This run uses the ASAP7 PDK with modified .lib files. The gates' delay, capacitance and power values were changed, so the results differ from those of the original ASAP7. The other PDK files (.lef, .gds, wire RC) are unchanged.

## config.mk

```make
export PLATFORM = asap7
export DESIGN_NAME = life_step_sequencer
export DESIGN_NICKNAME = d
export VERILOG_FILES = /design/src/rtl/life_step_sequencer.sv
export SDC_FILE = /design/constraint.sdc
export NUM_CORES = 1
export LEC_CHECK = 0
export CORE_UTILIZATION = 65
export CORNER = WC
export CTS_CLUSTER_DIAMETER = 30
export CTS_CLUSTER_SIZE = 24
export DETAILED_ROUTE_END_ITERATION = 7
export DONT_BUFFER_PORTS = 1
export PLACE_DENSITY = 0.84
export SLEW_MARGIN = 20
export SYNTH_ARGS = -nofsm -noshare
export SYNTH_HDL_FRONTEND = slang
export SYNTH_SLANG_ARGS = --single-unit
export TNS_END_PERCENT = 20
export WC_NLDM_LIB_FILES = /design/modified/asap7sc7p5t_AO_RVT_SS_nldm_211120.lib /design/modified/asap7sc7p5t_INVBUF_RVT_SS_nldm_220122.lib /design/modified/asap7sc7p5t_OA_RVT_SS_nldm_211120.lib /design/modified/asap7sc7p5t_SIMPLE_RVT_SS_nldm_211120.lib /design/modified/asap7sc7p5t_SEQ_RVT_SS_nldm_220123.lib
```

## constraint.sdc

```tcl
# times in ps, capacitances in fF
create_clock -name clk -period 3280 [get_ports clk]
set_input_delay 164 -clock clk [delete_from_list [all_inputs] [get_ports clk]]
set_output_delay 164 -clock clk [all_outputs]
set_load 1 [all_outputs]
```

## src/rtl/life_step_sequencer.sv

```systemverilog
// life_step_sequencer
// Computes one Game-of-Life (B3/S23) generation. Rows stream from the current-generation
// BRAM through a sliding window. Each next-generation row goes to the other BRAM of the
// ping-pong pair. The `bank` output tells the top level which BRAM is the source.
module life_step_sequencer #(
    parameter int ROWS       = 8,
    parameter int COLS       = 8,
    parameter int ADDR_WIDTH = 8,
    parameter int WRAP       = 0,
    parameter int GEN_WIDTH  = 16
) (
    input  logic                  clk,
    input  logic                  reset,
    input  logic                  start,
    output logic                  busy,
    output logic                  done,
    output logic                  bank,
    output logic [GEN_WIDTH-1:0]  generation,
    output logic [ADDR_WIDTH-1:0] rd_addr,
    output logic                  rd_en,
    input  logic [COLS-1:0]       rd_data,
    output logic [ADDR_WIDTH-1:0] wr_addr,
    output logic                  wr_en,
    output logic [COLS-1:0]       wr_data
);

    // Cycle index inside RUN: read slots 0..ROWS+1, write drain ends at ROWS+3.
    localparam int CW = $clog2(ROWS + 4);
    localparam logic [CW-1:0] CYC_ONE   = CW'(1);
    localparam logic [CW-1:0] CYC_TWO   = CW'(2);
    localparam logic [CW-1:0] CYC_THREE = CW'(3);
    localparam logic [CW-1:0] CYC_ROWS  = CW'(ROWS);
    localparam logic [CW-1:0] SLOT_END  = CW'(ROWS + 1);
    localparam logic [CW-1:0] ARR_END   = CW'(ROWS + 2);
    localparam logic [CW-1:0] LAST_CYC  = CW'(ROWS + 3);

    typedef enum logic [1:0] {
        ST_IDLE = 2'd0,
        ST_RUN  = 2'd1,
        ST_DONE = 2'd2
    } state_t;

    state_t                state_q, state_d;
    logic [CW-1:0]         cyc_q;
    logic [COLS-1:0]       mid_q, bot_q;
    logic [ADDR_WIDTH-1:0] wr_addr_q;
    logic                  wr_en_q;
    logic [COLS-1:0]       wr_data_q;
    logic [GEN_WIDTH-1:0]  gen_q;
    logic                  bank_q;

    logic                  busy_s, done_s, rd_en_s;
    logic [ADDR_WIDTH-1:0] rd_addr_s;
    logic                  run_s, enter_run_s, arrive_s, real_arr_s, write_s, finish_s;
    logic [COLS-1:0]       inc_row_s, next_row_s;
    logic [COLS-1:0]       up_w_s, up_e_s, ctr_w_s, ctr_e_s, dn_w_s, dn_e_s;

    // Neighbour to the west of each column: w[c] = row[c-1]. Column 0 wraps or reads dead.
    function automatic logic [COLS-1:0] west_of(input logic [COLS-1:0] row);
        logic edge_bit;
        edge_bit = (WRAP != 0) ? row[COLS-1] : 1'b0;
        return {row[COLS-2:0], edge_bit};
    endfunction

    // Neighbour to the east of each column: e[c] = row[c+1]. Column COLS-1 wraps or reads dead.
    function automatic logic [COLS-1:0] east_of(input logic [COLS-1:0] row);
        logic edge_bit;
        edge_bit = (WRAP != 0) ? row[0] : 1'b0;
        return {edge_bit, row[COLS-1:1]};
    endfunction

    // FSM state register.
    always_ff @(posedge clk or posedge reset) begin
        if (reset) begin
            state_q <= ST_IDLE;
        end else begin
            state_q <= state_d;
        end
    end

    // FSM next state. A start is accepted in DONE as well, so steps can run back-to-back.
    always_comb begin
        state_d = state_q;
        case (state_q)
            ST_IDLE: begin
                if (start) state_d = ST_RUN;
                else       state_d = ST_IDLE;
            end
            ST_RUN: begin
                if (cyc_q == LAST_CYC) state_d = ST_DONE;
                else                   state_d = ST_RUN;
            end
            ST_DONE: begin
                if (start) state_d = ST_RUN;
                else       state_d = ST_IDLE;
            end
            default: state_d = ST_IDLE;
        endcase
    end

    // FSM outputs: status flags and the read port, decoded from state and the cycle index.
    always_comb begin
        busy_s    = 1'b0;
        done_s    = 1'b0;
        rd_en_s   = 1'b0;
        rd_addr_s = '0;
        case (state_q)
            ST_RUN: begin
                busy_s = 1'b1;
                if (cyc_q <= SLOT_END) begin
                    // Slots 0 and ROWS+1 are the halo rows; off-torus they are injected zeros.
                    rd_en_s = (WRAP != 0) || ((cyc_q >= CYC_ONE) && (cyc_q <= CYC_ROWS));
                    if (cyc_q == '0) begin
                        rd_addr_s = ADDR_WIDTH'(ROWS - 1);
                    end else if (cyc_q == SLOT_END) begin
                        rd_addr_s = '0;
                    end else begin
                        rd_addr_s = ADDR_WIDTH'(cyc_q - CYC_ONE);
                    end
                end else begin
                    rd_en_s   = 1'b0;
                    rd_addr_s = '0;
                end
            end
            ST_DONE: begin
                done_s = 1'b1;
            end
            ST_IDLE: begin
                busy_s = 1'b0;
            end
            default: begin
                busy_s = 1'b0;
            end
        endcase
    end

    // Datapath decode. The row from slot s arrives in cycle s+1.
    // A row is emitted once its lower neighbour (the incoming row) is available.
    always_comb begin
        run_s       = (state_q == ST_RUN);
        enter_run_s = (state_q != ST_RUN) && (state_d == ST_RUN);
        finish_s    = run_s && (cyc_q == LAST_CYC);
        arrive_s    = run_s && (cyc_q >= CYC_ONE) && (cyc_q <= ARR_END);
        write_s     = run_s && (cyc_q >= CYC_THREE) && (cyc_q <= ARR_END);
        real_arr_s  = (WRAP != 0) || ((cyc_q >= CYC_TWO) && (cyc_q <= SLOT_END));
        if (real_arr_s) begin
            inc_row_s = rd_data;
        end else begin
            inc_row_s = '0;
        end
    end

    // The rows above, at and below the output row are mid_q, bot_q and the incoming row.
    assign up_w_s  = west_of(mid_q);
    assign up_e_s  = east_of(mid_q);
    assign ctr_w_s = west_of(bot_q);
    assign ctr_e_s = east_of(bot_q);
    assign dn_w_s  = west_of(inc_row_s);
    assign dn_e_s  = east_of(inc_row_s);

    for (genvar c = 0; c < COLS; c++) begin : g_col
        logic [3:0] n_s;
        assign n_s = {3'b000, up_w_s[c]}  + {3'b000, mid_q[c]}     + {3'b000, up_e_s[c]}
                   + {3'b000, ctr_w_s[c]} + {3'b000, ctr_e_s[c]}
                   + {3'b000, dn_w_s[c]}  + {3'b000, inc_row_s[c]} + {3'b000, dn_e_s[c]};
        assign next_row_s[c] = (n_s == 4'd3) | (bot_q[c] & (n_s == 4'd2));
    end

    // Cycle index and row window. The window is cleared on entering RUN so halo rows start dead.
    always_ff @(posedge clk or posedge reset) begin
        if (reset) begin
            cyc_q <= '0;
            mid_q <= '0;
            bot_q <= '0;
        end else if (enter_run_s) begin
            cyc_q <= '0;
            mid_q <= '0;
            bot_q <= '0;
        end else if (run_s) begin
            cyc_q <= cyc_q + CYC_ONE;
            if (arrive_s) begin
                mid_q <= bot_q;
                bot_q <= inc_row_s;
            end else begin
                mid_q <= mid_q;
                bot_q <= bot_q;
            end
        end else begin
            cyc_q <= cyc_q;
        end
    end

    // Registered write port toward the destination BRAM.
    always_ff @(posedge clk or posedge reset) begin
        if (reset) begin
            wr_en_q   <= 1'b0;
            wr_addr_q <= '0;
            wr_data_q <= '0;
        end else begin
            wr_en_q <= write_s;
            if (write_s) begin
                wr_addr_q <= ADDR_WIDTH'(cyc_q - CYC_THREE);
                wr_data_q <= next_row_s;
            end else begin
                wr_addr_q <= wr_addr_q;
                wr_data_q <= wr_data_q;
            end
        end
    end

    // Generation count and bank swap take effect only when a step completes.
    always_ff @(posedge clk or posedge reset) begin
        if (reset) begin
            gen_q  <= '0;
            bank_q <= 1'b0;
        end else if (finish_s) begin
            gen_q  <= gen_q + GEN_WIDTH'(1);
            bank_q <= ~bank_q;
        end else begin
            gen_q  <= gen_q;
            bank_q <= bank_q;
        end
    end

    assign busy       = busy_s;
    assign done       = done_s;
    assign rd_en      = rd_en_s;
    assign rd_addr    = rd_addr_s;
    assign wr_en      = wr_en_q;
    assign wr_addr    = wr_addr_q;
    assign wr_data    = wr_data_q;
    assign generation = gen_q;
    assign bank       = bank_q;

endmodule
```

## asap7_excerpts/config.mk

```make
# Excerpt of asap7/config.mk
# The design's config.mk overrides what is set with ?=.
export DONT_USE_CELLS          = *x1p*_ASAP7* *xp*_ASAP7*
export DONT_USE_CELLS          += SDF* ICG*
export PLACE_DENSITY ?= 0.60
export MIN_ROUTING_LAYER       ?= M2
export MIN_CLK_ROUTING_LAYER   ?= M4
export MAX_ROUTING_LAYER       ?= M7
```

## asap7_excerpts/tech.lef

```lef
# Excerpt of asap7/lef/asap7_tech_1x_201209.lef
LAYER M1
  TYPE ROUTING ;
  DIRECTION VERTICAL ;
  PITCH 0.036 ;
  WIDTH 0.018 ;
END M1
LAYER M2
  TYPE ROUTING ;
  DIRECTION HORIZONTAL ;
  WIDTH 0.018 ;
  PITCH 0.045 0.036 ;
END M2
LAYER M3
  TYPE ROUTING ;
  DIRECTION VERTICAL ;
  PITCH 0.036 ;
  WIDTH 0.018 ;
END M3
LAYER M4
  TYPE ROUTING ;
  DIRECTION HORIZONTAL ;
  PITCH 0.048 ;
  WIDTH 0.024 ;
END M4
LAYER M5
  TYPE ROUTING ;
  DIRECTION VERTICAL ;
  PITCH 0.048 ;
  WIDTH 0.024 ;
END M5
LAYER M6
  TYPE ROUTING ;
  DIRECTION HORIZONTAL ;
  PITCH 0.064 ;
  WIDTH 0.032 ;
END M6
LAYER M7
  TYPE ROUTING ;
  DIRECTION VERTICAL ;
  PITCH 0.064 ;
  WIDTH 0.032 ;
  TYPE ROUTING ;
  DIRECTION VERTICAL ;
END M7
# Excerpt of asap7/lef/asap7sc7p5t_28_R_1x_220121a.lef
SITE asap7sc7p5t
  CLASS CORE ;
  SIZE 0.054 BY 0.270 ;
END asap7sc7p5t
```

## asap7_excerpts/setRC.tcl

```tcl
# Excerpt of asap7/setRC.tcl
# Resistance in kohm and capacitance in fF, per um of wire. Final timing uses extracted values instead.
set_layer_rc -layer M2 -resistance 4.62311E-02 -capacitance 1.84542E-01
set_layer_rc -layer M3 -resistance 3.63251E-02 -capacitance 1.53955E-01
set_layer_rc -layer M4 -resistance 2.03083E-02 -capacitance 1.89434E-01
set_layer_rc -layer M5 -resistance 1.93005E-02 -capacitance 1.71593E-01
set_layer_rc -layer M6 -resistance 1.18619E-02 -capacitance 1.76146E-01
set_layer_rc -layer M7 -resistance 1.25311E-02 -capacitance 1.47030E-01
set_wire_rc -signal -resistance 3.23151E-02 -capacitance 1.73323E-01
set_wire_rc -clock -resistance 5.13971E-02 -capacitance 1.44549E-01
```

## asap7_excerpts/modified/cells.lib

```liberty
/* modified .lib: these are not the original PDK's values */
/* An excerpt, not the whole library; the values are the modified ones that the flow read. It holds,
   for a selection of cell families, the type with the most total area after synthesis (run 1). Some
   cells of the worst setup path after layout (run 1) are included. Delay tables are given for some
   arcs of that path, cut to the rows and columns near its slews and loads. Where several tables fit
   an arc's edges, the slowest sets its delay; tables that set no delay on this path are left out.
   The other tables are samples, cut to their first index points. All files have the units and
   conditions of the first. Other cells, attributes and tables are omitted. */
/* /design/modified/asap7sc7p5t_AO_RVT_SS_nldm_211120.lib (modified) */
library (asap7sc7p5t_AO_RVT_SS_nldm_211120) {
  delay_model : table_lookup;
  capacitive_load_unit (1,ff);
  leakage_power_unit : "1pW";
  time_unit : "1ps";
  voltage_unit : "1V";
  nom_voltage : 0.63;
  lu_table_template (delay_template_7x7_x1) {
    variable_1 : input_net_transition;
    variable_2 : total_output_net_capacitance;
  }
  cell (AO21x1_ASAP7_75t_R) {
    area : 0.08748;
    leakage_power () {
      value : 1053.08;
    }
    pin (Y) {
      direction : output;
      function : "(A1 * A2) + (B)";
      max_capacitance : 46.08;
    }
    pin (A1) {
      direction : input;
      capacitance : 0.550521;
    }
    pin (A2) {
      direction : input;
      capacitance : 0.56523;
    }
    pin (B) {
      direction : input;
      capacitance : 0.566181;
    }
  }
  cell (AO22x1_ASAP7_75t_R) {
    area : 0.13122;
    pin (Y) {
      direction : output;
      function : "(A1 * A2) + (B1 * B2)";
      max_capacitance : 46.08;
      timing () {
        related_pin : "B1";
        timing_sense : positive_unate;
        timing_type : combinational;
        when : "(!A1 * A2 * B2)";
        cell_rise (delay_template_7x7_x1) {
          index_1 ("20, 40, 80");
          index_2 ("0.72, 1.44");
          values ( \
            "44.7835, 52.3494", \
            "51.2267, 58.8318", \
            "61.3574, 69.2004" \
          );
        }
      }
    }
    pin (A1) {
      direction : input;
      capacitance : 0.371734;
    }
    pin (A2) {
      direction : input;
      capacitance : 0.407327;
    }
    pin (B1) {
      direction : input;
      capacitance : 0.395697;
    }
    pin (B2) {
      direction : input;
      capacitance : 0.423058;
    }
  }
}
/* /design/modified/asap7sc7p5t_INVBUF_RVT_SS_nldm_220122.lib (modified) */
library (asap7sc7p5t_INVBUF_RVT_SS_nldm_211120) {
  lu_table_template (delay_template_7x7_x1) {
    variable_1 : input_net_transition;
    variable_2 : total_output_net_capacitance;
  }
  cell (BUFx2_ASAP7_75t_R) {
    area : 0.0729;
    leakage_power () {
      value : 924.091;
    }
    pin (Y) {
      direction : output;
      function : "A";
      max_capacitance : 92.16;
      timing () {
        related_pin : "A";
        timing_sense : positive_unate;
        timing_type : combinational;
        cell_rise (delay_template_7x7_x1) {
          index_1 ("5, 10");
          index_2 ("1.44, 2.88, 5.76");
          values ( \
            "22.2105, 27.0314, 35.8225", \
            "23.9368, 28.7793, 37.48" \
          );
        }
      }
    }
    pin (A) {
      direction : input;
      capacitance : 0.54702;
    }
  }
  cell (INVx1_ASAP7_75t_R) {
    area : 0.04374;
    leakage_power () {
      value : 459.653;
    }
    pin (Y) {
      direction : output;
      function : "!A";
      max_capacitance : 46.08;
      timing () {
        related_pin : "A";
        timing_sense : negative_unate;
        timing_type : combinational;
        cell_fall (delay_template_7x7_x1) {
          index_1 ("80, 160");
          index_2 ("2.88, 5.76");
          values ( \
            "47.9903, 66.865", \
            "65.5007, 92.2927" \
          );
        }
      }
    }
    pin (A) {
      direction : input;
      capacitance : 0.659793;
    }
  }
}
/* /design/modified/asap7sc7p5t_OA_RVT_SS_nldm_211120.lib (modified) */
library (asap7sc7p5t_OA_RVT_SS_nldm_211120) {
  lu_table_template (delay_template_7x7_x1) {
    variable_1 : input_net_transition;
    variable_2 : total_output_net_capacitance;
  }
  cell (OA21x2_ASAP7_75t_R) {
    area : 0.10206;
    pin (Y) {
      direction : output;
      function : "(A1 * B) + (A2 * B)";
      max_capacitance : 92.16;
      timing () {
        related_pin : "B";
        timing_sense : positive_unate;
        timing_type : combinational;
        when : "(A1 * !A2)";
        cell_rise (delay_template_7x7_x1) {
          index_1 ("20, 40");
          index_2 ("1.44, 2.88");
          values ( \
            "56.3808, 65.6509", \
            "64.3, 73.5646" \
          );
        }
      }
    }
    pin (A1) {
      direction : input;
      capacitance : 0.579696;
    }
    pin (A2) {
      direction : input;
      capacitance : 0.613504;
    }
    pin (B) {
      direction : input;
      capacitance : 0.600717;
    }
  }
  cell (OAI21x1_ASAP7_75t_R) {
    area : 0.11664;
    leakage_power () {
      value : 992.789;
    }
    pin (Y) {
      direction : output;
      function : "(!A1 * !A2) + (!B)";
      max_capacitance : 46.08;
    }
    pin (A1) {
      direction : input;
      capacitance : 1.16191;
    }
    pin (A2) {
      direction : input;
      capacitance : 0.988035;
    }
    pin (B) {
      direction : input;
      capacitance : 1.31934;
    }
  }
}
/* /design/modified/asap7sc7p5t_SIMPLE_RVT_SS_nldm_211120.lib (modified) */
library (asap7sc7p5t_SIMPLE_RVT_SS_nldm_211120) {
  lu_table_template (delay_template_7x7_x1) {
    variable_1 : input_net_transition;
    variable_2 : total_output_net_capacitance;
  }
  power_lut_template (power_template_7x7_x1) {
    variable_1 : input_transition_time;
    variable_2 : total_output_net_capacitance;
  }
  cell (AND3x1_ASAP7_75t_R) {
    area : 0.08748;
    leakage_power () {
      value : 1055.46;
    }
    pin (Y) {
      direction : output;
      function : "(A * B * C)";
      max_capacitance : 46.08;
      timing () {
        related_pin : "C";
        timing_sense : positive_unate;
        timing_type : combinational;
        cell_rise (delay_template_7x7_x1) {
          index_1 ("10, 20");
          index_2 ("0.72, 1.44, 2.88");
          values ( \
            "53.424, 62.329, 77.8017", \
            "56.5622, 65.426, 80.8922" \
          );
        }
      }
    }
    pin (A) {
      direction : input;
      capacitance : 0.828489;
    }
    pin (B) {
      direction : input;
      capacitance : 0.771811;
    }
    pin (C) {
      direction : input;
      capacitance : 0.770618;
    }
  }
  cell (FAx1_ASAP7_75t_R) {
    area : 0.20412;
    leakage_power () {
      value : 1954.37;
    }
    pin (CON) {
      direction : output;
      function : "(!A * !B) + (!A * !CI) + (!B * !CI)";
      max_capacitance : 46.08;
      internal_power () {
        related_pin : "CI";
        when : "(!A * B)";
        rise_power (power_template_7x7_x1) {
          index_1 ("5, 10");
          index_2 ("0.72, 1.44");
          values ( \
            "0.165671, 0.166261", \
            "0.164661, 0.16568" \
          );
        }
      }
    }
    pin (SN) {
      direction : output;
      function : "(A * B * !CI) + (A * !B * CI) + (!A * B * CI) + (!A * !B * !CI)";
      max_capacitance : 46.08;
      timing () {
        related_pin : "A";
        timing_sense : positive_unate;
        timing_type : combinational;
        when : "(!B * CI)";
        cell_rise (delay_template_7x7_x1) {
          index_1 ("20, 40, 80");
          index_2 ("2.88, 5.76");
          values ( \
            "133.796, 225.43", \
            "140.031, 231.887", \
            "151.411, 243.913" \
          );
        }
      }
    }
    pin (A) {
      direction : input;
      capacitance : 1.96726;
    }
    pin (B) {
      direction : input;
      capacitance : 2.15253;
    }
    pin (CI) {
      direction : input;
      capacitance : 1.63344;
    }
  }
  cell (NAND2x1_ASAP7_75t_R) {
    area : 0.08748;
    leakage_power () {
      value : 642.537;
    }
    pin (Y) {
      direction : output;
      function : "(!A) + (!B)";
      max_capacitance : 46.08;
      timing () {
        related_pin : "B";
        timing_sense : negative_unate;
        timing_type : combinational;
        cell_rise (delay_template_7x7_x1) {
          index_1 ("40, 80");
          index_2 ("2.88, 5.76");
          values ( \
            "43.537, 64.1894", \
            "58.4143, 80.7906" \
          );
        }
      }
    }
    pin (A) {
      direction : input;
      capacitance : 0.934148;
    }
    pin (B) {
      direction : input;
      capacitance : 0.933688;
    }
  }
  cell (NOR2x1_ASAP7_75t_R) {
    area : 0.08748;
    leakage_power () {
      value : 541.012;
    }
    pin (Y) {
      direction : output;
      function : "(!A * !B)";
      max_capacitance : 46.08;
      timing () {
        related_pin : "A";
        timing_sense : negative_unate;
        timing_type : combinational;
        cell_rise (delay_template_7x7_x1) {
          index_1 ("5, 10");
          index_2 ("0.72, 1.44");
          values ( \
            "21.3354, 28.45", \
            "23.8325, 30.9999" \
          );
        }
      }
    }
    pin (A) {
      direction : input;
      capacitance : 1.14705;
    }
    pin (B) {
      direction : input;
      capacitance : 1.1659;
    }
  }
  cell (OR3x1_ASAP7_75t_R) {
    area : 0.08748;
    leakage_power () {
      value : 564.818;
    }
    pin (Y) {
      direction : output;
      function : "(A) + (B) + (C)";
      max_capacitance : 46.08;
    }
    pin (A) {
      direction : input;
      capacitance : 0.724916;
    }
    pin (B) {
      direction : input;
      capacitance : 0.674392;
    }
    pin (C) {
      direction : input;
      capacitance : 0.67508;
    }
  }
  cell (OR4x1_ASAP7_75t_R) {
    area : 0.10206;
    pin (Y) {
      direction : output;
      function : "(A) + (B) + (C) + (D)";
      max_capacitance : 46.08;
      timing () {
        related_pin : "D";
        timing_sense : positive_unate;
        timing_type : combinational;
        cell_rise (delay_template_7x7_x1) {
          index_1 ("10, 20, 40");
          index_2 ("0.72, 1.44");
          values ( \
            "21.8025, 26.5744", \
            "25.2509, 30.0071", \
            "31.3047, 36.123" \
          );
        }
      }
    }
    pin (A) {
      direction : input;
      capacitance : 0.731264;
    }
    pin (B) {
      direction : input;
      capacitance : 0.673042;
    }
    pin (C) {
      direction : input;
      capacitance : 0.667726;
    }
    pin (D) {
      direction : input;
      capacitance : 0.692929;
    }
  }
  cell (TIEHIx1_ASAP7_75t_R) {
    area : 0.04374;
    leakage_power () {
      value : 0.744823;
    }
    pin (H) {
      direction : output;
      function : "1";
    }
  }
  cell (XNOR2x2_ASAP7_75t_R) {
    area : 0.16038;
    leakage_power () {
      value : 1672.78;
    }
    pin (Y) {
      direction : output;
      function : "(A * B) + (!A * !B)";
      max_capacitance : 92.16;
      timing () {
        related_pin : "A";
        timing_sense : negative_unate;
        timing_type : combinational;
        when : "!B";
        cell_fall (delay_template_7x7_x1) {
          index_1 ("40, 80, 160");
          index_2 ("2.88, 5.76, 11.52");
          values ( \
            "64.9738, 73.6115, 88.4263", \
            "73.4671, 82.1071, 96.913", \
            "85.8265, 94.4807, 109.26" \
          );
        }
      }
      internal_power () {
        related_pin : "B";
        when : "!A";
        rise_power (power_template_7x7_x1) {
          index_1 ("5, 10");
          index_2 ("1.44, 2.88");
          values ( \
            "0.54654, 0.554338", \
            "0.541539, 0.549173" \
          );
        }
      }
    }
    pin (A) {
      direction : input;
      capacitance : 0.99241;
    }
    pin (B) {
      direction : input;
      capacitance : 0.94467;
    }
  }
}
/* /design/modified/asap7sc7p5t_SEQ_RVT_SS_nldm_220123.lib (modified) */
library (asap7sc7p5t_SEQ_RVT_SS_nldm_220123) {
  lu_table_template (delay_template_7x7) {
    variable_1 : input_net_transition;
    variable_2 : total_output_net_capacitance;
  }
  power_lut_template (passive_power_template_7x1) {
    variable_1 : input_transition_time;
  }
  cell (DFFASRHQNx1_ASAP7_75t_R) {
    area : 0.37908;
    leakage_power () {
      value : 2602.85;
    }
    pin (QN) {
      direction : output;
      function : "IQN";
      max_capacitance : 46.08;
      timing () {
        related_pin : "CLK";
        timing_sense : non_unate;
        timing_type : rising_edge;
        cell_fall (delay_template_7x7) {
          index_1 ("80, 160");
          index_2 ("2.88, 5.76, 11.52");
          values ( \
            "121.03, 140.554, 171.64", \
            "135.907, 155.434, 186.539" \
          );
        }
      }
    }
    pin (CLK) {
      direction : input;
      capacitance : 0.594555;
      internal_power () {
        when : "(!D * !RESETN * !SETN * !QN)";
        rise_power (passive_power_template_7x1) {
          index_1 ("5, 10, 20");
          values ( \
            "0.178305, 0.176985, 0.174893" \
          );
        }
      }
    }
    pin (D) {
      direction : input;
      capacitance : 0.723101;
    }
    pin (RESETN) {
      direction : input;
      capacitance : 0.964514;
    }
    pin (SETN) {
      direction : input;
      capacitance : 1.40618;
    }
    ff (IQN,IQNN) {
      clear : "!SETN";
      clocked_on : "CLK";
      next_state : "!D";
      preset : "!RESETN";
    }
  }
}
```

The following results are with the modified .lib, not the original.
# Word-level counts from Yosys, hierarchy flattened
# Index checks and enable logic that the tools add are counted.
[op_classes]
bitwise = 17
mux = 20
addsub = 53
eq_ne = 22
n_reduce_logical = 14
n_lt_le_gt_ge = 6
[op_table]
columns = ["op", "n"]
rows = [
  ["adder 4 x 1 -> 4 bit", 28],
  ["two-way mux 8 bit", 11],
  ["== test 4 x 2 -> 1 bit, second input constant", 16],
  ["adder 3 x 1 -> 4 bit", 7],
  ["adder 2 x 1 -> 3 bit", 7],
  ["adder 16 x 1 -> 16 bit, second input constant", 1],
  ["adder 1 x 1 -> 2 bit", 7],
  ["less-or-equal comparator 4 bit, second input constant", 3],
  ["AND 1 bit", 8],
  ["== test 4 bit, second input constant", 2],
  ["greater-or-equal comparator 4 x 2 -> 1 bit, second input constant", 2],
  ["logical AND 1 bit", 8],
  ["two-way mux 4 bit", 2],
  ["OR 1 bit", 8],
  ["two-way mux 1 bit", 5],
  ["subtractor 4 x 1 -> 5 bit, second input constant", 1],
  ["subtractor 4 x 2 -> 5 bit, second input constant", 1],
  ["adder 4 x 1 -> 4 bit, second input constant", 1],
  ["== test 2 x 1 -> 1 bit, second input constant", 2],
  ["greater-or-equal comparator 4 x 1 -> 1 bit, second input constant", 1],
  ["logical NOT 4 bit", 1],
  ["case mux 2 bit (2 select lines)", 1],
  ["nonzero test 2 bit", 2],
  ["== test 2 bit, second input constant", 1],
  ["other kinds (6)", 6],
]
[word_totals]
regBits = 56
wordCells = 141
in_bits = 11

# Longest topological paths before layout
# Gate-level depths: netlist (run 1).
[depth]
depth_word = 10
ltp_mapped = 15
depth_no_buf = 14

# Worst setup path after synthesis (run 1)
# No wires, ideal clock.
[synth_path]
path_type = "register to register"
from = "reg cyc_q[2]"
to = "reg wr_data_q[5] (netlist: wr_data[5])"
n_path_buf = 1
required_ps = 3243.7
slack_ps = 2202.4
arrival_ps = 1041.3
path_stages_with_launch = 15
path_cell_list = "DFFASRHQNx1 > BUFx4f > AND2x2 > XNOR2x2 > NAND2x1 > INVx1 > FAx1 > MAJx2 > INVx1 > FAx1 > AND4x1 > OA21x2 > OR4x1 > AND3x1 > AO22x1"
[synth_via]
elab_chain_len = 9
elab_cells_between_ends = 15
cone_classes = "3 x add/sub; 4 x order compare; 2 x eq/ne; 1 x mux; 2 x bitwise; 3 x reduce/logical"
[synth_lines]
columns = ["item", "line", "text"]
rows = [
  ["from (decl)", "44", "logic [CW-1:0] cyc_q;"],
  ["from (signal assigned)", "180", "cyc_q <= cyc_q + CYC_ONE;"],
  ["from (signal assigned)", "189", "cyc_q <= cyc_q;"],
  ["greater-or-equal comparator 4 x 2 -> 1 bit / less-or-equal comparator 4 bit (equally long branches)", "145", "real_arr_s = (WRAP != 0) || ((cyc_q >= CYC_TWO) && (cyc_q <= SLOT_END));"],
  ["logical AND 1 bit", "145", ""],
  ["two-way mux 8 bit", "146", "if (real_arr_s) begin"],
  ["adder 4 x 1 -> 4 bit (3 in series)", "165", "+ {3'b000, dn_w_s[c]} + {3'b000, inc_row_s[c]} + {3'b000, dn_e_s[c]};"],
  ["== test 4 x 2 -> 1 bit", "166", "assign next_row_s[c] = (n_s == 4'd3) | (bot_q[c] & (n_s == 4'd2));"],
  ["AND 1 bit", "166", ""],
  ["OR 1 bit", "166", ""],
  ["to (signal assigned)", "203", "wr_data_q <= next_row_s;"],
  ["to (signal assigned)", "206", "wr_data_q <= wr_data_q;"],
  ["to (decl)", "48", "logic [COLS-1:0] wr_data_q;"],
]
# Several ways; a longest one is shown, not always the timed one.
# A chain may end at the register's enable or synchronous reset.

# Worst setup path in the final report (run 1)
[layout_path]
from = "reg cyc_q[3]"
to = "reg wr_data_q[5] (netlist: wr_data[5])"
# Same word-level chain as after synthesis.

# The excerpt's cells in the synthesized netlist (run 1)
[synth_cells_by_type]
columns = ["cell_type", "n", "total_area_um2"]
rows = [
  ["DFFASRHQNx1", 53, 20.091],
  ["FAx1", 22, 4.491],
  ["XNOR2x2", 26, 4.170],
  ["INVx1", 83, 3.630],
  ["OAI21x1", 20, 2.333],
  ["OR3x1", 26, 2.274],
  ["AO21x1", 19, 1.662],
  ["BUFx2", 18, 1.312],
  ["AND3x1", 14, 1.225],
  ["OA21x2", 12, 1.225],
  ["NAND2x1", 8, 0.700],
  ["NOR2x1", 7, 0.612],
  ["OR4x1", 5, 0.510],
  ["AO22x1", 1, 0.131],
  ["TIEHIx1", 1, 0.044],
  ["types not in the excerpt (23)", 66, 7.567],
  ["all cells", 381, 51.978],
]

# Cell delays on the worst setup path of the routed design (run 1)
# Extracted parasitics: loads include the wires, and delays are computed at the effective capacitance, not at the whole load.
[layout_launch]
path_type = "register to register"
launch_clock_arrival_ps = 89.2
[layout_path_arcs]
columns = ["cell_type", "arc", "edge_in_out", "wire_delay_in_ps", "input_transition_ps", "fanout", "output_load_fF", "cell_delay_ps"]
rows = [
  ["DFFASRHQNx1", "CLK to QN", "rise to fall", 0.0, 85.8, 10, 8.14, 154.2],
  ["INVx2", "A to Y", "fall to rise", 0.7, 107.8, 7, 7.55, 67.6],
  ["XNOR2x2", "A to Y", "rise to fall", 0.8, 88.0, 9, 11.36, 96.8],
  ["NAND2x1", "B to Y", "fall to rise", 2.0, 68.6, 3, 4.14, 63.6],
  ["INVx1", "A to Y", "rise to fall", 0.2, 84.0, 2, 4.35, 58.5],
  ["FAx1", "B to SN", "fall to fall", 0.3, 69.4, 4, 3.71, 191.3],
  ["MAJx2", "B to Y", "fall to fall", 0.6, 206.8, 1, 0.87, 97.6],
  ["INVx1", "A to Y", "fall to rise", 0.1, 25.4, 1, 2.12, 28.6],
  ["FAx1", "A to SN", "rise to rise", 0.2, 40.3, 3, 2.93, 141.5],
  ["AND4x1", "D to Y", "rise to rise", 0.2, 175.0, 1, 0.71, 97.7],
  ["OA21x2", "B to Y", "rise to rise", 0.1, 37.9, 1, 0.87, 59.8],
  ["OR4x1", "D to Y", "rise to rise", 0.1, 35.7, 1, 0.83, 30.7],
  ["AND3x1", "C to Y", "rise to rise", 0.1, 18.5, 1, 0.52, 53.6],
  ["AO22x1", "B1 to Y", "rise to rise", 0.0, 32.9, 1, 0.83, 50.1],
]
[layout_path_end]
arrival_ps = 1286.2
required_ps = 3342.4
slack_ps = 2056.2

The following results are with the modified .lib, not the original.
==> impl_metrics.tcl, run 1 <==
set metrics [dict create \
    start_util 0.675 \
    fin_worst_skew_ps 12.1 \
    antenna_cells 0 \
    drtIter0Drc 55 \
    dieArea_um2 120 \
    wl_m4_um 86 \
    setup-tns-final_ps 0 \
    grt_pass1_wl_um 1440 \
    regArea_um2 20.1 \
    vias 3320 \
    top_usage_layer "M2" \
    fin_crit_sh 0.373 \
    layout_min_cycle_time_ps 1224 \
    port_buffers 0 \
    grt.m2_usage 0.204 \
    cp.required_ps 3342 \
    wl_um 844 \
    design.portCount 56 \
    endpoint_kind "register" \
    synth-xor-area-share 0.112 \
    yosys_warnings 1 \
    cts_buffer_depth 2 \
    synth_common_cells "83 x INVx1, 53 x DFFASRHQNx1, 26 x OR3x1, 26 x XNOR2x2, 22 x FAx1" \
    slew_headroom 0.312 \
    m2_length_um 295 \
    core_um2 77.0 \
    crit_fanout 10 \
    yosys.area_share.adder 0.0965 \
    grt.total_usage 0.0900 \
    worst_setup_path_start_kind "register" \
    worstPathArrival_ps 1286 \
    die_h_um 10.9 \
    worstMarginPinSlew_ps 220 \
    wl_m3_um 430 \
    numClockSinks 53 \
    synth.distinct_cells 38 \
    use_m3 0.187 \
    fmax_mhz 817 \
    synthTopCellsByArea "DFFASRHQNx1 39%, FAx1 8.6%, XNOR2x2 8.0%" \
    ys_seq_area_frac 0.387 \
    routedWlPerCell_um 1.72 \
    drive_above_1_share 0.214 \
    cts-buffers-inserted 5 \
    post-dp-hpwl_um 658 \
    place_area_um2 54.9 \
    maxCapViolations 0 \
    synthArstFlopShare 1.00 \
    ctsRootBufferMaster "BUFx2" \
    synth_top_area_cell "DFFASRHQNx1" \
    die_w_um 10.9 \
    first_global_vias 3059 \
    syn_area_per_cell_um2 0.136 \
    synth_comb_area_leader "simple AND/OR/NAND/NOR gates" \
    num_rows 32 \
    yosysTopAreaCellShare 0.387 \
    syn-cell-area_um2 52.0 \
    multiInputGateArea_um2 26.3 \
    postCtsSetupRepairBufs 0 \
    detail-route-antenna-nets 0 \
    clock_latency_ps 89 \
    area_growth_pct 7.46 \
    drt_drc_violations_left 0 \
    yosysMostFrequentCell "INVx1" \
    hold_buffers 0 \
    yosys.area_share.simple 0.166 \
    synth_compound_area_frac 0.130 \
    ctsResizeCount 0 \
    clk_pin_slew_ps 93 \
    hold_viol_final 0 \
    crit_type "register to register" \
    rsz0062_at_grt "false" \
    overflow 0 \
    grt_max_degree 29 \
    m4_usage 0.0229 \
    ff2ff_setup_slack_ps 2056 \
    final_max_slew_viol_count 0 \
    synth_top_flop_cell "DFFASRHQNx1" \
    outcome "finished, final reports clean" \
    finalSetupViolCount 0 \
    vias_per_cell 6.78 \
    n_fill_cell 402 \
    yosys_register_bits 53 \
    dr.pass1.iters 4 \
    synthCells 381 \
    holdCritPathClass "input port to asynchronous set/reset pin" \
    nets 458 \
    gp_congestion 0.562 \
    htree_levels 2 \
    stdcell_area_um2 55.9 \
    cts_tree "done" \
]
[final cells by class]
type / count / share of cell area
clock buffer: 6 / 0.00914
multi-input combinational: 218 / 0.471
clock inverter: 2 / 0.00809
inverter: 86 / 0.0692
timing repair buffer: 3 / 0.00444
tie: 58 / 0.0454
sequential: 53 / 0.360
tap: 64 / 0.0334
[cells in the final DEF, fill, tap and decap left out, types with 5 or more instances in the layout]
master,count
FAx1,22
INVx1,82
TIEHIx1,53
OA21x2,12
TIELOx1,5
AND3x1,14
XOR2x2,6
BUFx2,6
AO21x1,18
XNOR2x2,26
OAI21x1,20
NAND2x1,8
OR2x2,5
AND2x2,13
NOR2x1,7
DFFASRHQNx1,53
AND4x1,6
OR4x1,5
OR3x1,26
[final timing paths]
kind,from,to,cells past startpoint
worst min register to register,bot_q[0]$_DFFE_PP0P_,mid_q[0]$_DFFE_PP0P_,1
max in group asynchronous,reset,mid_q[2]$_DFFE_PP0P_,2
worst max register to register,cyc_q[3]$_DFFE_PP0P_,wr_data[5]$_DFFE_PP0P_,13
min in group clk,bot_q[0]$_DFFE_PP0P_,mid_q[0]$_DFFE_PP0P_,1
worst min-delay path,reset,wr_data[6]$_DFFE_PP0P_,1
worst max-delay path,cyc_q[3]$_DFFE_PP0P_,wr_data[5]$_DFFE_PP0P_,13
[logic make-up (layout without fill, tap and decap cells)]
kind of cell / after synthesis / in the layout
buf+inv: 108 / 97
simple gates: 93 / 93
compound gates: 63 / 63
flops: 53 / 53
xor+xnor: 36 / 36
fa+ha+maj: 26 / 26
other cells: 2 / 58
[critical path: stages (launching register included)]
cell	delay [ps]
DFFASRHQNx1	154
INVx2	68
XNOR2x2	97
NAND2x1	64
INVx1	59
FAx1	191
MAJx2	98
INVx1	29
FAx1	141
AND4x1	98
OA21x2	60
OR4x1	31
AND3x1	54
AO22x1	50
[routing by layer]
metal  share of wire  up-vias
M7                 0        -
M6                 0        0
M5             0.037        0
M4              0.10       40
M3              0.51      236
M2              0.35     1871
M1                 -     1173
[sequential cells by signal (all words and copies together), names as in the netlist]
register	count
generation	16
bot_q	8
mid_q	8
wr_data	8
wr_addr	5
cyc_q	4
state_q	2
bank	1
wr_en	1
[through the flow]
step                      std cells   util  hold slack, ps  setup WS (ps)
after floorplan                 437      -            96.0           2202
after global placement          480  0.711            98.6           2118
after detailed placement        482  0.713             100           2079
after CTS                       490  0.726            73.6           2063
after global routing            490  0.726            71.6           2027
final                           490  0.726            71.3           2056
Power of run 1 is not shown: default switching activity piles up to over one toggle a cycle in this logic, so the estimate is an artifact.
==> run 2: changes to the inputs <==
ABC_AREA = 1   (was not set)
CORE_UTILIZATION = 57   (was 65)
PLACE_DENSITY = 0.78   (was 0.84)
clock period = 985 ps   (was 3280 ps; I/O delays follow)
The following results are with the modified .lib, not the original.
==> run 2 against run 1 <==
  * Flip-flop and latch count unchanged
  * Clock-buffer cell count did not move
  * Highest routed layer unchanged
  * Design area up 2.3%
  * Utilization fell by 8.9 points
  * Sequential share of layout area is 0.82 points lower
  * Critical path depth shrank 4
  * Register-to-register slack worse by 2000 ps
  * Clock skew grew 0.82 ps
==> impl_metrics.tcl, run 2 <==
set metrics [dict create \
    outcome "finished, final reports clean" \
    drive_above_1_share 0.249 \
    layout_min_cycle_time_ps 938 \
    detail-route-antenna-nets 0 \
    endpoint_kind "register" \
    antenna_cells 0 \
    synth.distinct_cells 38 \
    port_buffers 0 \
    final_max_slew_viol_count 0 \
    rsz0062_at_grt "false" \
    area_growth_pct 9.47 \
    final_cell_mix "98 x INVx1, 53 x DFFASRHQNx1, 53 x TIEHIx1" \
    m4_usage 0.0262 \
    vias_per_cell 6.33 \
    cp.required_ps 1046 \
    hold_slack_ps 20.1 \
    use_m3 0.177 \
    ys_seq_area_frac 0.385 \
    top_usage_layer "M3" \
    syn-cell-area_um2 52.2 \
    overflow 0 \
    vias 3233 \
    crit_type "register to register" \
    crit_fanout 8 \
    ctsResizeCount 0 \
    finalSetupViolCount 0 \
    worstMarginPinSlew_ps 221 \
    design.portCount 56 \
    clk_pin_slew_ps 91 \
    maxCapViolations 0 \
    yosysMostFrequentCell "INVx1" \
    core_um2 89.8 \
    routedWlPerCell_um 1.67 \
    dieArea_um2 134 \
    dr.pass1.iters 4 \
    stdcell_area_um2 57.2 \
    yosysTopAreaCellShare 0.385 \
    fmax_mhz 1070 \
    grt.total_usage 0.0813 \
    fin_worst_skew_ps 12.9 \
    slew_headroom 0.309 \
    htree_levels 2 \
    gp_congestion 0.568 \
    die_h_um 11.6 \
    post-dp-hpwl_um 665 \
    holdCritPathClass "input port to asynchronous set/reset pin" \
    cts_tree "done" \
    nets 473 \
    synth_common_cells "99 x INVx1, 53 x DFFASRHQNx1, 26 x XOR2x2" \
    first_global_vias 3102 \
    yosys_warnings 1 \
    cts-buffers-inserted 5 \
    synthTopCellsByArea "DFFASRHQNx1 38%, FAx1 8.6%, INVx1 8.3%" \
    drt_drc_violations_left 0 \
    clock_latency_ps 90 \
    largest_register_ffs 16 \
    final_common_cell "INVx1" \
    ctsRootBufferMaster "BUFx2" \
    synthCells 383 \
    place_area_um2 55.8 \
    die_w_um 11.6 \
    drtIter0Drc 86 \
    start_util 0.581 \
    setup-tns-final_ps 0 \
    grt_pass1_wl_um 1430 \
    worstPathArrival_ps 999 \
    fin_crit_sh 0.952 \
    synth_top_flop_cell "DFFASRHQNx1" \
    yosys_register_bits 53 \
    hold_viol_final 0 \
    syn_area_per_cell_um2 0.136 \
    synthArstFlopShare 1.00 \
    wl_um 853 \
    grt_max_degree 28 \
    worst_setup_path_start_kind "register" \
    numClockSinks 53 \
    grt.m2_usage 0.169 \
    cts_buffer_depth 2 \
    num_rows 35 \
    synth_top_area_cell "DFFASRHQNx1" \
]
[run 2: cell count changes in the layout (fill, tap and decap cells not counted), sizes merged, moves of 7 or more]
cell	change
AO22	+16
AOI21	+7
OAI21	-13
NAND2	+17
AND3	-13
XNOR2	-26
XOR2	+20
INV	+19
[run 2: timing repair]
action	4_1_cts	5_1_grt
hold buffers	3	0
setup endpoints to repair	0	1
endpoints found under the hold margin	27	0
setup buffers	0	1
[run 2: final cells by class]
type	count	area [µm²]
clock buffer	6	0.802
inverter	104	4.72
fill	467	32.7
sequential	53	20.1
multi-input combinational	210	26.1
timing repair buffer	8	0.598
tap	70	2.04
clock inverter	2	0.219
tie	58	2.54
[run 2: cell families (layout without fill, tap and decap cells)]
logic type,Yosys count,count (layout),share of synthesized area
and+or+nand+nor,93,93,0.179
DFF,53,53,0.385
other,2,58,0.00168
AOI/OAI and AO/OA,61,61,0.133
xor gates and xnor gates,30,30,0.0922
adders and majority gates,26,26,0.0961
buffers and inverters,118,120,0.113
[run 2: per-stage QoR]
stage | utilization | std cells | setup WS (ps)
final | 0.636 | 511 | 47.4
after global routing | 0.636 | 511 | 9.43
after CTS | 0.635 | 510 | 26.7
after detailed placement | 0.622 | 499 | 43.6
after global placement | 0.622 | 499 | 73.5
after floorplan | - | 439 | 59.2
[run 2: worst max-delay path, cell delays in order, from the launching register on]
cell         delay (ps)
DFFASRHQNx1         108
INVx2                36
XOR2x2               89
AND2x2              106
FAx1                135
FAx1                 99
FAx1                131
OA21x2               91
AND4x1               72
AO21x1               39
[run 2: final timing paths]
kind | startpoint | endpoint | slack (ps) | cells after the start
worst min register to register | wr_data[2]$_DFFE_PP0P_ | wr_data[2]$_DFFE_PP0P_ | 92 | 1
worst max-delay path | cyc_q[3]$_DFFE_PP0P_ | wr_data[4]$_DFFE_PP0P_ | 47 | 9
max in group asynchronous | reset | wr_data[3]$_DFFE_PP0P_ | 894 | 3
min in group clk | start | cyc_q[3]$_DFFE_PP0P_ | 21 | 5
worst min-delay path | reset | generation[13]$_DFFE_PP0P_ | 20 | 3
worst max register to register | cyc_q[3]$_DFFE_PP0P_ | wr_data[4]$_DFFE_PP0P_ | 47 | 9
[run 2: metal layers]
layer | wire, µm | up-vias
M1 | - | 1180
M2 | 289 | 1834
M5 | 34 | 0
M7 | 0 | -
M4 | 76 | 40
M6 | 0 | 0
M3 | 452 | 179
Power of run 2 is left out for the same reason.
